[config.mk]
export PLATFORM = ihp-sg13g2
export DESIGN_NAME = key_led_mode_ctrl
export DESIGN_NICKNAME = d
export VERILOG_FILES = /design/src/rtl/key_led_mode_ctrl.sv
export SDC_FILE = /design/constraint.sdc
export NUM_CORES = 1
export LEC_CHECK = 0
export BUFFER_PORTS_ARGS = -buffer_cell sg13g2_buf_2
export CAP_MARGIN = 40
export CORE_MARGIN = 20
export CORE_UTILIZATION = 60
export CTS_CLUSTER_DIAMETER = 80
export CTS_CLUSTER_SIZE = 5
export DETAILED_ROUTE_END_ITERATION = 8
export PLACE_DENSITY = 0.88
export SLEW_MARGIN = 20
export SYNTH_ARGS = -nofsm -noshare
export SYNTH_HDL_FRONTEND = slang
export SYNTH_SLANG_ARGS = --single-unit
[constraint.sdc]
create_clock -name sys_clk -period 1.6 [get_ports sys_clk]
set_input_delay 0.24 -clock sys_clk [delete_from_list [all_inputs] [get_ports sys_clk]]
set_output_delay 0.24 -clock sys_clk [all_outputs]
set_load 0.01 [all_outputs]
[src/rtl/key_led_mode_ctrl.sv]
// Key-driven LED mode controller: three bouncing active-low keys are synchronised,
// debounced and arbitrated into single press events that step an OFF/ON/SLOW/FAST mode FSM.
module key_led_mode_ctrl #(
    parameter int DEB_CYCLES = 1_000_000,
    parameter int SLOW_HALF  = 25_000_000,
    parameter int FAST_HALF  = 5_000_000
) (
    input  logic       sys_clk,
    input  logic       sys_rst_n,
    input  logic       m_key1,
    input  logic       m_key2,
    input  logic       m_key3,
    output logic       m_led,
    output logic [1:0] m_mode,
    output logic [2:0] m_key_evt
);

    localparam int DW       = $clog2(DEB_CYCLES + 1);
    localparam int MAX_HALF = (SLOW_HALF > FAST_HALF) ? SLOW_HALF : FAST_HALF;
    localparam int BW       = $clog2(MAX_HALF + 1);

    typedef enum logic [1:0] {
        MODE_OFF  = 2'd0,
        MODE_ON   = 2'd1,
        MODE_SLOW = 2'd2,
        MODE_FAST = 2'd3
    } mode_t;

    logic [2:0]    key_raw;
    logic [2:0]    sync1;
    logic [2:0]    sync2;
    logic [2:0]    stable;
    logic [2:0]    stable_prev;
    logic [DW-1:0] deb_cnt [3];
    logic [2:0]    press;
    logic [2:0]    winner;

    mode_t         state;
    mode_t         state_nxt;
    logic [BW-1:0] blink_cnt;
    logic [BW-1:0] half_last;
    logic          phase;
    logic          led_nxt;

    assign key_raw = {m_key3, m_key2, m_key1};

    // Keys idle high, so every key flop resets to the released level.
    // NOTE: sequential state uses non-blocking assignments so all flops sample pre-edge values.
    always_ff @(posedge sys_clk or negedge sys_rst_n) begin
        if (!sys_rst_n) begin
            sync1       <= 3'b111;
            sync2       <= 3'b111;
            stable      <= 3'b111;
            stable_prev <= 3'b111;
            // NOTE: the debounce counters are a tiny register array, so they are reset like any flop.
            for (int i = 0; i < 3; i++) deb_cnt[i] <= '0;
        end else begin
            sync1       <= key_raw;
            sync2       <= sync1;
            stable_prev <= stable;
            for (int i = 0; i < 3; i++) begin
                if (sync2[i] == stable[i]) begin
                    deb_cnt[i] <= '0;
                end else if (deb_cnt[i] == DW'(DEB_CYCLES - 1)) begin
                    stable[i]  <= sync2[i];
                    deb_cnt[i] <= '0;
                end else begin
                    deb_cnt[i] <= deb_cnt[i] + 1'b1;
                end
            end
        end
    end

    // Falling edge of the debounced level is a press; lower-priority presses in the same cycle are dropped.
    always_comb begin
        press  = stable_prev & ~stable;
        winner = 3'b000;
        if (press[0])      winner = 3'b001;
        else if (press[1]) winner = 3'b010;
        else if (press[2]) winner = 3'b100;
    end

    always_ff @(posedge sys_clk or negedge sys_rst_n) begin
        if (!sys_rst_n) m_key_evt <= 3'b000;
        else            m_key_evt <= winner;
    end

    always_ff @(posedge sys_clk or negedge sys_rst_n) begin
        if (!sys_rst_n) state <= MODE_OFF;
        else            state <= state_nxt;
    end

    // NOTE: every comb output gets a default first so no path can infer a latch.
    always_comb begin
        state_nxt = state;
        if (m_key_evt[0]) begin
            state_nxt = (state == MODE_OFF) ? MODE_ON : MODE_OFF;
        end else if (m_key_evt[1]) begin
            state_nxt = (state == MODE_SLOW) ? MODE_FAST : MODE_SLOW;
        end else if (m_key_evt[2]) begin
            state_nxt = mode_t'(state + 2'd1);
        end
    end

    always_comb begin
        m_mode  = state;
        led_nxt = 1'b0;
        case (state)
            MODE_OFF:  led_nxt = 1'b0;
            MODE_ON:   led_nxt = 1'b1;
            MODE_SLOW,
            MODE_FAST: led_nxt = phase;
            default:   led_nxt = 1'b0;
        endcase
    end

    assign half_last = (state == MODE_FAST) ? BW'(FAST_HALF - 1) : BW'(SLOW_HALF - 1);

    // Restart the timer on mode change so every blink mode opens with a full LED-on half period.
    always_ff @(posedge sys_clk or negedge sys_rst_n) begin
        if (!sys_rst_n) begin
            blink_cnt <= '0;
            phase     <= 1'b1;
        end else if (state_nxt != state) begin
            blink_cnt <= '0;
            phase     <= 1'b1;
        end else if (state == MODE_SLOW || state == MODE_FAST) begin
            if (blink_cnt == half_last) begin
                blink_cnt <= '0;
                phase     <= ~phase;
            end else begin
                blink_cnt <= blink_cnt + 1'b1;
            end
        end else begin
            blink_cnt <= '0;
            phase     <= 1'b1;
        end
    end

    always_ff @(posedge sys_clk or negedge sys_rst_n) begin
        if (!sys_rst_n) m_led <= 1'b0;
        else            m_led <= led_nxt;
    end

endmodule

# Yosys cells after proc, flatten, opt, wreduce, memory -nomap -nowiden
# Index checks and enable logic that the tools add are counted.
[word_totals] register_bits=104 output_inout_bits=6 wordCells=65
[classes] n_addsub=5 n_eq_ne=12 n_mux=22 bitwise_logic=6 reduce_logical=6
[op_table] operator="20-bit 2-to-1 mux" n=6
[op_table] operator="25-bit 2-to-1 mux" n=4
[op_table] operator="20-bit by 1-bit adder with 20-bit output (second input constant)" n=3
[op_table] operator="20-bit equality test (second input constant)" n=3
[op_table] operator="25-bit by 1-bit adder with 25-bit output (second input constant)" n=1
[op_table] operator="25-bit equality test" n=1
[op_table] operator="3-bit 2-to-1 mux" n=3
[op_table] operator="2-bit 2-to-1 mux" n=3
[op_table] operator="2-bit AND reduction" n=3
[op_table] operator="1-bit 2-to-1 mux" n=5
[op_table] operator="2-bit equality test (second input constant)" n=2
[op_table] operator="1-bit NOT" n=4
[op_table] operator="3-bit bitwise AND" n=1
[op_table] operator="1-bit equality test" n=3
[op_table] operator="3-bit by 2-bit != test with 1-bit output (second input constant)" n=1
[op_table] operator="3-bit NOT" n=1
[op_table] operator="1-bit case mux with 3 select lines" n=1
[op_table] operator="2-bit by 1-bit adder with 2-bit output (second input constant)" n=1
[op_table] operator="2-bit by 1-bit equality test with 1-bit output (second input constant)" n=1
[op_table] operator="2-bit logical NOT" n=1
[op_table] operator="2-bit != test" n=1
[op_table] operator="2-bit OR reduction" n=1
[op_table] operator="1-bit logical OR" n=1

# Logic depth before layout (Yosys ltp)
# Gate-level depths: netlist of the first run.
[depth] word_depth=6 mapped_depth=8 mapped_depth_nobuf=5

# Least setup slack after synthesis of the first run
# Ideal clock, no wire load.
[synth_timing] path_kind="register to register" from="reg blink_cnt[1]" to="reg blink_cnt[14]" arrival_ns=0.991 t_required_ns=1.480 slack_ns=0.489 stages_incl_launch_ff=9 synth_period_minus_slack_ns=1.111 cell_sequence="dfrbpq_1 -> nand4_1 -> buf_4 -> nor2_2 -> nand4_1 -> o21ai_1 -> buf_4 -> buf_16 -> nor2_2"
[synth_via] elab_chain_cells=4
[synth_rtl] item="start: declaration" line_no="40" source="logic [BW-1:0] blink_cnt;"
[synth_rtl] item="start signal: assignment" line_no="132" source="blink_cnt <= blink_cnt + 1'b1;"
[synth_rtl] item="25-bit by 1-bit adder with 25-bit output or 25-bit equality test (tied branches)" line_no="132, 128"
[synth_rtl] item="25-bit 2-to-1 mux *" line_no="128" source="if (blink_cnt == half_last) begin"
[synth_rtl] item="25-bit 2-to-1 mux *" line_no="127" source="end else if (state == MODE_SLOW || state == MODE_FAST) begin"
[synth_rtl] item="25-bit 2-to-1 mux *" line_no="124" source="end else if (state_nxt != state) begin"
# Mark *: on every way between the ends. The rest lies on a longest branch, timed or not.
# A chain may end at the register's enable or synchronous reset.

# Worst setup path in the final report of the first run
[layout_timing] from="reg blink_cnt[2]" to="reg blink_cnt[24]"
# Same word-level chain as after synthesis.

==> results of run 1 <==
stage by stage:
step                      hold slack, ps  cells  area, µm²  total power [mW]  utilization, %
final                                146    536       9570              5.01            67.0
after global routing                 135    536       9570              5.13            67.0
after CTS                           4.20    535       9550              5.04            66.9
after detailed placement             184    508       9080              3.67            63.6
after global placement               184    508       9080              3.66            63.6
after floorplan                      184    485       9000              3.61               -
per-layer routing:
| metal | vias up | GRT usage [%] |
|---|---|---|
| Metal1 | 1787 | - |
| Metal2 | 1457 | 17.2 |
| Metal3 | 61 | 9.33 |
| Metal4 | 0 | 0 |
| Metal5 | - | 0 |
state kept, by name (all words and copies together), names as in the netlist:
| signal | flops |
|---|---|
| blink_cnt | 25 |
| phase | 1 |
| deb_cnt | 60 |
| m_led | 1 |
| stable_prev | 3 |
| stable | 3 |
| m_mode | 2 |
| sync2 | 3 |
| sync1 | 3 |
| m_key_evt | 3 |
power groups by stage:
stage	Combinational [mW]	Clock, mW	Sequential (mW)
after global placement	0.0774	0	3.59
after global routing	0.0927	1.49	3.55
after floorplan	0.0296	0	3.59
after detailed placement	0.0796	0	3.59
after CTS	0.0835	1.41	3.55
final	0.0832	1.38	3.55
logic make-up after synthesis:
| logic type | synth area share (%) |
|---|---|
| xor gates and xnor gates | 13.1 |
| buffers and inverters | 4.70 |
| DFF | 56.6 |
| AOI/OAI and AO/OA | 1.63 |
| muxes | 0.605 |
| and+or+nand+nor | 23.4 |
path summary, 6_finish.rpt:
path	from	endpoint	slack, ps	depth (start not counted)
setup / recovery	blink_cnt[2]$_DFF_PN0_	blink_cnt[24]$_DFF_PN0_	200	7
min in group sys_clk	sync1[0]$_DFF_PN1_	sync2[0]$_DFF_PN1_	190	0
setup reg to reg	blink_cnt[2]$_DFF_PN0_	blink_cnt[24]$_DFF_PN0_	200	7
hold reg to reg	sync1[0]$_DFF_PN1_	sync2[0]$_DFF_PN1_	190	0
hold / removal	sys_rst_n	deb_cnt[23]$_DFF_PN0_	150	1
max in group asynchronous	sys_rst_n	m_mode[1]$_DFF_PN0_	990	3
what timing repair did:
action / CTS / global route
endpoints found under the hold margin: 2 / 1
hold buffers: 2 / 1
gates resized for setup: 0 / 0
worst max-delay path: stages, from the launching register on:
cell      delay (ps)
dfrbpq_1         210
nand4_1          110
buf_1            170
nor2_2           120
nand4_1          170
o21ai_1          180
buf_1            240
nor2_1            80
placed cells by master, fill, tap and decap left out, types with 5 or more instances in the layout:
master	instances
dfrbpq_1	104
nor2_1	83
xor2_1	42
inv_1	39
xnor2_1	39
nand2_1	34
buf_1	30
nand4_1	23
nand3_1	22
buf_8	16
nor4_1	13
buf_2	12
nor2_2	11
nor3_1	9
o21ai_1	7
and4_1	7
nor2b_1	6
and3_1	6
a21oi_1	5
nor3_2	5
final cells by class:
type / count / area (µm²) / area share (%)
multi-input cells: 330 / 3480 / 36.4
clock buffers: 17 / 392 / 4.10
repair buffers: 46 / 390 / 4.08
inverters: 31 / 169 / 1.76
clock inverters: 8 / 43.5 / 0.455
flip-flops and latches: 104 / 5090 / 53.2
==> reports/results.txt, run 1 <==
FILL cells: 643
Final Max Slew Viols: 0
die extent in x: 162 µm
worst path arrival time: 1610 ps
Sw Pwr: 0.677 mW
DRT Wirelength: 11600 µm
DR WL Metal3: 4740 µm
biggest area consumer among synthesized cells: dfrbpq_1
Clk pin slew, worst setup/hold paths: 40 ps
register bit total from synthesis: 104
Seq/Total Area, Yosys: 56.6%
most common cell in the netlist: dfrbpq_1
Sw Share: 13.5%
height of the die: 162 µm
Cell Rows: 31
initial DRC count: 208
Hold Vio Cnt, Final: 0
max-fanout violation count: 1
most used flip-flop cell after synthesis: dfrbpq_1
routed wl Metal4: 226 µm
detailed placement HPWL: 8440 µm
postcts setup bufs: 0
WS Path Type: flip-flop to flip-flop
Area Growth Syn to Fin: 6.35%
CP endpoint kind: flip-flop
Placer Congestion: 0.487
cells after synthesis: 485
fraction of layout cells with a size suffix above 1: 9.14%
Max Root-Sink Buffers: 2
most frequent cells after synthesis: dfrbpq_1, nor2_1, xor2_1
vias in the first global route: 3363
Rel. slew slack: 86.8%
wire length on Metal2: 6640 µm
top sig layer: Metal4
status: finished, violations left
CP startpoint kind: flip-flop
Comb pwr share: 1.7%
Starting Density: 63.0%
total nets after synthesis: 490
Least-Margin Pin Slew: 331 ps
setup TNS: 0 ps
number of nets in the layout: 535
final setup fails: 0
top cell type's share of synthesized area: 56.6%
post-synth cell types: 32
Crit path required time: 1820 ps
Syn Area/Cell: 18.6 µm²
# clock sinks: 104
peak supply drop: 4.23 mV
TritonCTS buffer count: 17
initial antenna violation count: 0
first-pass GRT wire length: 19800 µm
Well Taps: 0
top area cells in the synthesized netlist: dfrbpq_1, xor2_1, nor2_1
clock period minus worst slack: 1400 ps
Setup WS post-layout: 205 ps
Port-buffer cells: 10
remaining global-route overflow: 0
die footprint: 0.0264 mm²
# DRC: 0
f_max: 717 MHz
failing checks: fanout limit
Reg power frac: 70.8%
pwr/cell area: 523 mW/mm²
power share of the clock group: 27.5%
Worst-Skew Late Latency: 340 ps
LEAKAGE: 346 nW
Vias/cell: 6.17
CP Max Fanout: 8
Ant. Diodes: 0
RSZ-0062 raised after global routing: false
DR WL/cell: 21.7 µm
core area: 0.0143 mm²
Place WS: 241 ps
worst min path class: input port to async pin
Max-cap violations: 0
GRT Util Overall: 6.38%
Clk Tree Root Cell: buf_4
htree depth: 4
largest net degree at the start of global routing: 17
TritonCTS clock tree: built
total vias in the final route: 3305
Synth Warn #: 1
Fin Clk Skew: 5.28 ps
Final Cycle Share: 87.2%
Pint: 4.33 mW
Top Ports: 11
DR pass1 iterations: 4
Post-DRT Antenna Nets: 0
Mapped Area: 0.00900 mm²
(Power assumes the default switching activity.)
==> run 2: changes to the inputs <==
--- a/config.mk
+++ b/config.mk
@@ -8,11 +8,11 @@
 export BUFFER_PORTS_ARGS = -buffer_cell sg13g2_buf_2
 export CAP_MARGIN = 40
 export CORE_MARGIN = 20
-export CORE_UTILIZATION = 60
+export CORE_UTILIZATION = 40
 export CTS_CLUSTER_DIAMETER = 80
 export CTS_CLUSTER_SIZE = 5
 export DETAILED_ROUTE_END_ITERATION = 8
-export PLACE_DENSITY = 0.88
+export PLACE_DENSITY = 0.65
 export SLEW_MARGIN = 20
 export SYNTH_ARGS = -nofsm -noshare
 export SYNTH_HDL_FRONTEND = slang
==> run 2 against run 1 <==
Effect of this change: sequential power hardly changed; largest power group unchanged; routed wire length is 0.85% higher; clock power increased by 63%; the run still ends with fanout limit unresolved; global-route usage shrank 1.8 points; critical path depth is 1 lower; critical path type unchanged; critical endpoint is now blink_cnt[9]$_DFF_PN0_; combinational power down 5.6%.
==> reports/results.txt, run 2 (synthesis results as in run 1) <==
power share of the clock group: 38.3%
Max-cap violations: 0
initial antenna violation count: 0
number of nets in the layout: 532
Clk pin slew, worst setup/hold paths: 30 ps
# DRC: 0
Hold Vio Cnt, Final: 0
peak supply drop: 3.92 mV
r2r setup slk: 240 ps
CP startpoint kind: flip-flop
Placer Congestion: 0.476
fraction of layout cells with a size suffix above 1: 8.82%
TritonCTS buffer count: 17
Pint: 5.07 mW
first-pass GRT wire length: 19700 µm
Final Cycle Share: 85.0%
die footprint: 0.0361 mm²
Cell Rows: 38
pwr/cell area: 596 mW/mm²
Ant. Diodes: 0
WS Path Type: flip-flop to flip-flop
Starting Density: 41.8%
LEAKAGE: 778 nW
Reg power frac: 60.4%
hold slack: 47.3 ps
vias in the first global route: 3415
DR WL/cell: 22.0 µm
worst min path class: input port to flip-flop
worst path arrival time: 1530 ps
DR pass1 iterations: 4
core area: 0.0215 mm²
setup TNS: 0 ps
f_max: 735 MHz
Sw Share: 13.8%
Worst-Skew Late Latency: 300 ps
CP endpoint kind: flip-flop
# clock sinks: 104
Port-buffer cells: 10
postcts setup bufs: 0
detailed placement HPWL: 8510 µm
Well Taps: 0
remaining global-route overflow: 0
register name with the most flops: deb_cnt
Sw Pwr: 0.811 mW
commonest cells after routing, fill and taps aside: dfrbpq_1, nor2_1, xor2_1
Vias/cell: 6.10
GRT Util Overall: 4.57%
largest net degree at the start of global routing: 17
failing checks: fanout limit
Fin Clk Skew: 7.39 ps
status: finished, violations left
Rel. slew slack: 85.7%
TritonCTS clock tree: built
CP Max Fanout: 7
Largest register FFs: 60
final setup fails: 0
Final Max Slew Viols: 0
Post-DRT Antenna Nets: 0
Comb pwr share: 1.3%
most common cell after layout, fill and taps aside: dfrbpq_1
die extent in x: 190 µm
initial DRC count: 128
FILL cells: 1237
Top Ports: 11
RSZ-0062 raised after global routing: false
max-fanout violation count: 1
Max Root-Sink Buffers: 2
hold-fix buffers at CTS: 0
DRT Wirelength: 11700 µm
clock period minus worst slack: 1360 ps
Crit path required time: 1770 ps
Clk Tree Root Cell: buf_8
Least-Margin Pin Slew: 360 ps
htree depth: 4
height of the die: 190 µm
total vias in the final route: 3253
top flop regs: deb_cnt (60), blink_cnt (25)
# resized after CTS: 0
Area Growth Syn to Fin: 9.68%
run 2: cell count changes in the layout (fill, tap and decap cells not counted), sizes merged:
cell         delta
dlygate4sd3     -3
run 2: power groups by stage:
stage                     sequential (mW)  clock, mW  combinational, mW
after floorplan                      3.59          0             0.0296
after global placement               3.58          0             0.0783
after detailed placement             3.59          0             0.0808
after CTS                            3.55       2.29             0.0811
after global routing                 3.55       2.38             0.0889
final                                3.55       2.25             0.0785
run 2: routing by layer:
layer	GRT usage (%)	vias to the layer above	routed length (µm)
Metal2	11.0	1456	6370
Metal5	0	-	0
Metal4	0	0	83
Metal1	-	1775	-
Metal3	7.63	22	5250
run 2: layout make-up:
type                       instances  area [µm²]  share of cell area (%)
timing repair buffer              43         332                    3.36
multi-input combinational        330        3480                    35.3
sequential                       104        5090                    51.6
inverter                          31         169                    1.71
clock inverter                     8        43.5                   0.441
clock buffer                      17         749                    7.59
run 2: worst max-delay path: stages (launching register included):
cell      delay (ps)
dfrbpq_1         220
nand4_1          170
nor2_2           120
nand4_1          180
o21ai_1          230
buf_1            240
nor2_1            80
run 2: path summary, 6_finish.rpt:
path | from | end | depth (start not counted)
setup / recovery | blink_cnt[0]$_DFF_PN0_ | blink_cnt[9]$_DFF_PN0_ | 6
min in group asynchronous | sys_rst_n | deb_cnt[32]$_DFF_PN0_ | 1
max in group asynchronous | sys_rst_n | deb_cnt[9]$_DFF_PN0_ | 3
hold reg to reg | sync1[0]$_DFF_PN1_ | sync2[0]$_DFF_PN1_ | 0
hold / removal | m_key3 | sync1[2]$_DFF_PN1_ | 2
setup reg to reg | blink_cnt[0]$_DFF_PN0_ | blink_cnt[9]$_DFF_PN0_ | 6
run 2: through the flow:
stage / setup slack (ps) / total power, mW / cell area (µm²) / util [%] / cells
after floorplan: 489 / 3.61 / 9000 / - / 485
after global placement: 261 / 3.66 / 9080 / 42.2 / 508
after detailed placement: 233 / 3.67 / 9080 / 42.2 / 508
after CTS: 226 / 5.93 / 9870 / 45.9 / 533
after global routing: 60.2 / 6.02 / 9870 / 45.9 / 533
final: 240 / 5.89 / 9870 / 45.9 / 533
==> run 3: changes to the inputs <==
--- a/config.mk
+++ b/config.mk
@@ -8,11 +8,11 @@
 export BUFFER_PORTS_ARGS = -buffer_cell sg13g2_buf_2
 export CAP_MARGIN = 40
 export CORE_MARGIN = 20
-export CORE_UTILIZATION = 40
+export CORE_UTILIZATION = 45
 export CTS_CLUSTER_DIAMETER = 80
 export CTS_CLUSTER_SIZE = 5
 export DETAILED_ROUTE_END_ITERATION = 8
-export PLACE_DENSITY = 0.65
+export PLACE_DENSITY = 0.71
 export SLEW_MARGIN = 20
 export SYNTH_ARGS = -nofsm -noshare
 export SYNTH_HDL_FRONTEND = slang
==> run 3 against run 2 <==
Effect of this change: the run still ends with fanout limit unresolved; via count rose by 0.40%; clock skew rose by 3.0 ps; non-clock buffer count is 3 lower; highest routed layer unchanged.
==> reports/results.txt, run 3 (synthesis results as in run 1) <==
failing checks: fanout limit
Largest register FFs: 60
Placer Congestion: 0.467
Least-Margin Pin Slew: 354 ps
FILL cells: 1040
height of the die: 181 µm
final setup fails: 0
Vias/cell: 6.16
peak supply drop: 7.44 mV
detailed placement HPWL: 8470 µm
largest net degree at the start of global routing: 17
Crit-path slowest cell: buf_1
GRT Util Overall: 5.10%
register name with the most flops: deb_cnt
core area: 0.0192 mm²
Hold Vio Cnt, Final: 0
Buf/Inv on CP: 2
Clk Tree Root Cell: buf_8
Max-cap violations: 0
initial antenna violation count: 0
WS Path Type: flip-flop to flip-flop
fraction of layout cells with a size suffix above 1: 8.87%
pwr/cell area: 599 mW/mm²
Well Taps: 0
CP Max Fanout: 8
DR WL/cell: 22.2 µm
initial DRC count: 116
DR pass1 iterations: 4
# clock sinks: 104
worst reg-to-reg path cell count: 7
Final Cycle Share: 88.1%
Ant. Diodes: 0
top flop regs: deb_cnt (60), blink_cnt (25)
Crit path required time: 1770 ps
max-fanout violation count: 1
number of nets in the layout: 529
total vias in the final route: 3266
register area: 0.00509 mm²
worst path arrival time: 1580 ps
Clk pin slew, worst setup/hold paths: 30 ps
crit-path cells: nand4_1 > buf_1 > nor2_2 > nand4_1 > o21ai_1 > buf_1 > nor2_1
r2r setup slk: 190 ps
Area Growth Syn to Fin: 9.44%
area of the multi-input gates: 0.00348 mm²
Max Root-Sink Buffers: 2
setup TNS: 0 ps
DRT Wirelength: 11700 µm
hold-fix buffers at CTS: 0
clock period minus worst slack: 1410 ps
vias in the first global route: 3449
commonest cells after routing, fill and taps aside: dfrbpq_1, nor2_1, xor2_1
Port-buffer cells: 10
Worst-Skew Late Latency: 300 ps
Top Ports: 11
Worst Hold Depth: 2
Post-DRT Antenna Nets: 0
most common cell after layout, fill and taps aside: dfrbpq_1
CP delay by family, top: simple AND/OR/NAND/NOR gates
CP startpoint kind: flip-flop
status: finished, violations left
# resized after CTS: 0
Rel. slew slack: 85.9%
postcts setup bufs: 0
CP endpoint kind: flip-flop
f_max: 710 MHz
Pwr Total: 5.90 mW
RSZ-0062 raised after global routing: false
DP Area: 0.00905 mm²
Fin Clk Skew: 10.3 ps
TritonCTS buffer count: 17
die footprint: 0.0329 mm²
Cell Rows: 36
first-pass GRT wire length: 20100 µm
CP peak stage delay: 230 ps
TritonCTS clock tree: built
# DRC: 0
Design Area, Final: 0.00985 mm²
remaining global-route overflow: 0
worst min path class: input port to flip-flop
WP depth: 7
die extent in x: 181 µm
LEAKAGE: 637 nW
Starting Density: 46.9%
Final Max Slew Viols: 0
htree depth: 4
-- run 3: changes by cell type in the layout (fill, tap and decap cells not counted) --
cell   change
buf_1      -3
-- run 3: where the power goes --
group | switching [mW] | internal, mW
Sequential | 0.0143 | 3.54
Combinational | 0.0554 | 0.0224
Clock | 0.759 | 1.51
Total | 0.829 | 5.07
-- run 3: final timing paths --
kind | startpoint | endpoint
setup / recovery | blink_cnt[0]$_DFF_PN0_ | blink_cnt[8]$_DFF_PN0_
min in group asynchronous | sys_rst_n | deb_cnt[45]$_DFF_PN0_
max in group asynchronous | sys_rst_n | deb_cnt[16]$_DFF_PN0_
hold reg to reg | sync1[1]$_DFF_PN1_ | sync2[1]$_DFF_PN1_
hold / removal | m_key2 | sync1[1]$_DFF_PN1_
setup reg to reg | blink_cnt[0]$_DFF_PN0_ | blink_cnt[8]$_DFF_PN0_
-- run 3: worst reg2reg max path, stage by stage, from the launching register on --
cell	delay, ps
dfrbpq_1	220
nand4_1	100
buf_1	180
nor2_2	120
nand4_1	210
o21ai_1	160
buf_1	230
nor2_1	80
-- run 3: metrics by stage --
stage	instances	util [%]	setup slack, ps	hold slack (ps)
2_1_floorplan	485	-	489	184
3_3_place_gp	505	47.1	254	186
3_5_place_dp	505	47.1	237	187
4_1_cts	530	51.3	236	41.2
5_1_grt	530	51.3	126	16.6
6_report	530	51.3	191	47.9
-- run 3: routing by layer --
| layer | track usage, % | routed length, µm |
|---|---|---|
| Metal5 | 0 | 0 |
| Metal4 | 0 | 143 |
| Metal3 | 7.75 | 4990 |
| Metal2 | 13.3 | 6610 |
-- run 3: cell type report --
type	count	area share, %
Clock inverter	8	0.442
Multi-Input combinational cell	330	35.3
Sequential cell	104	51.7
Timing Repair Buffer	40	3.15
Inverter	31	1.71
Clock buffer	17	7.61
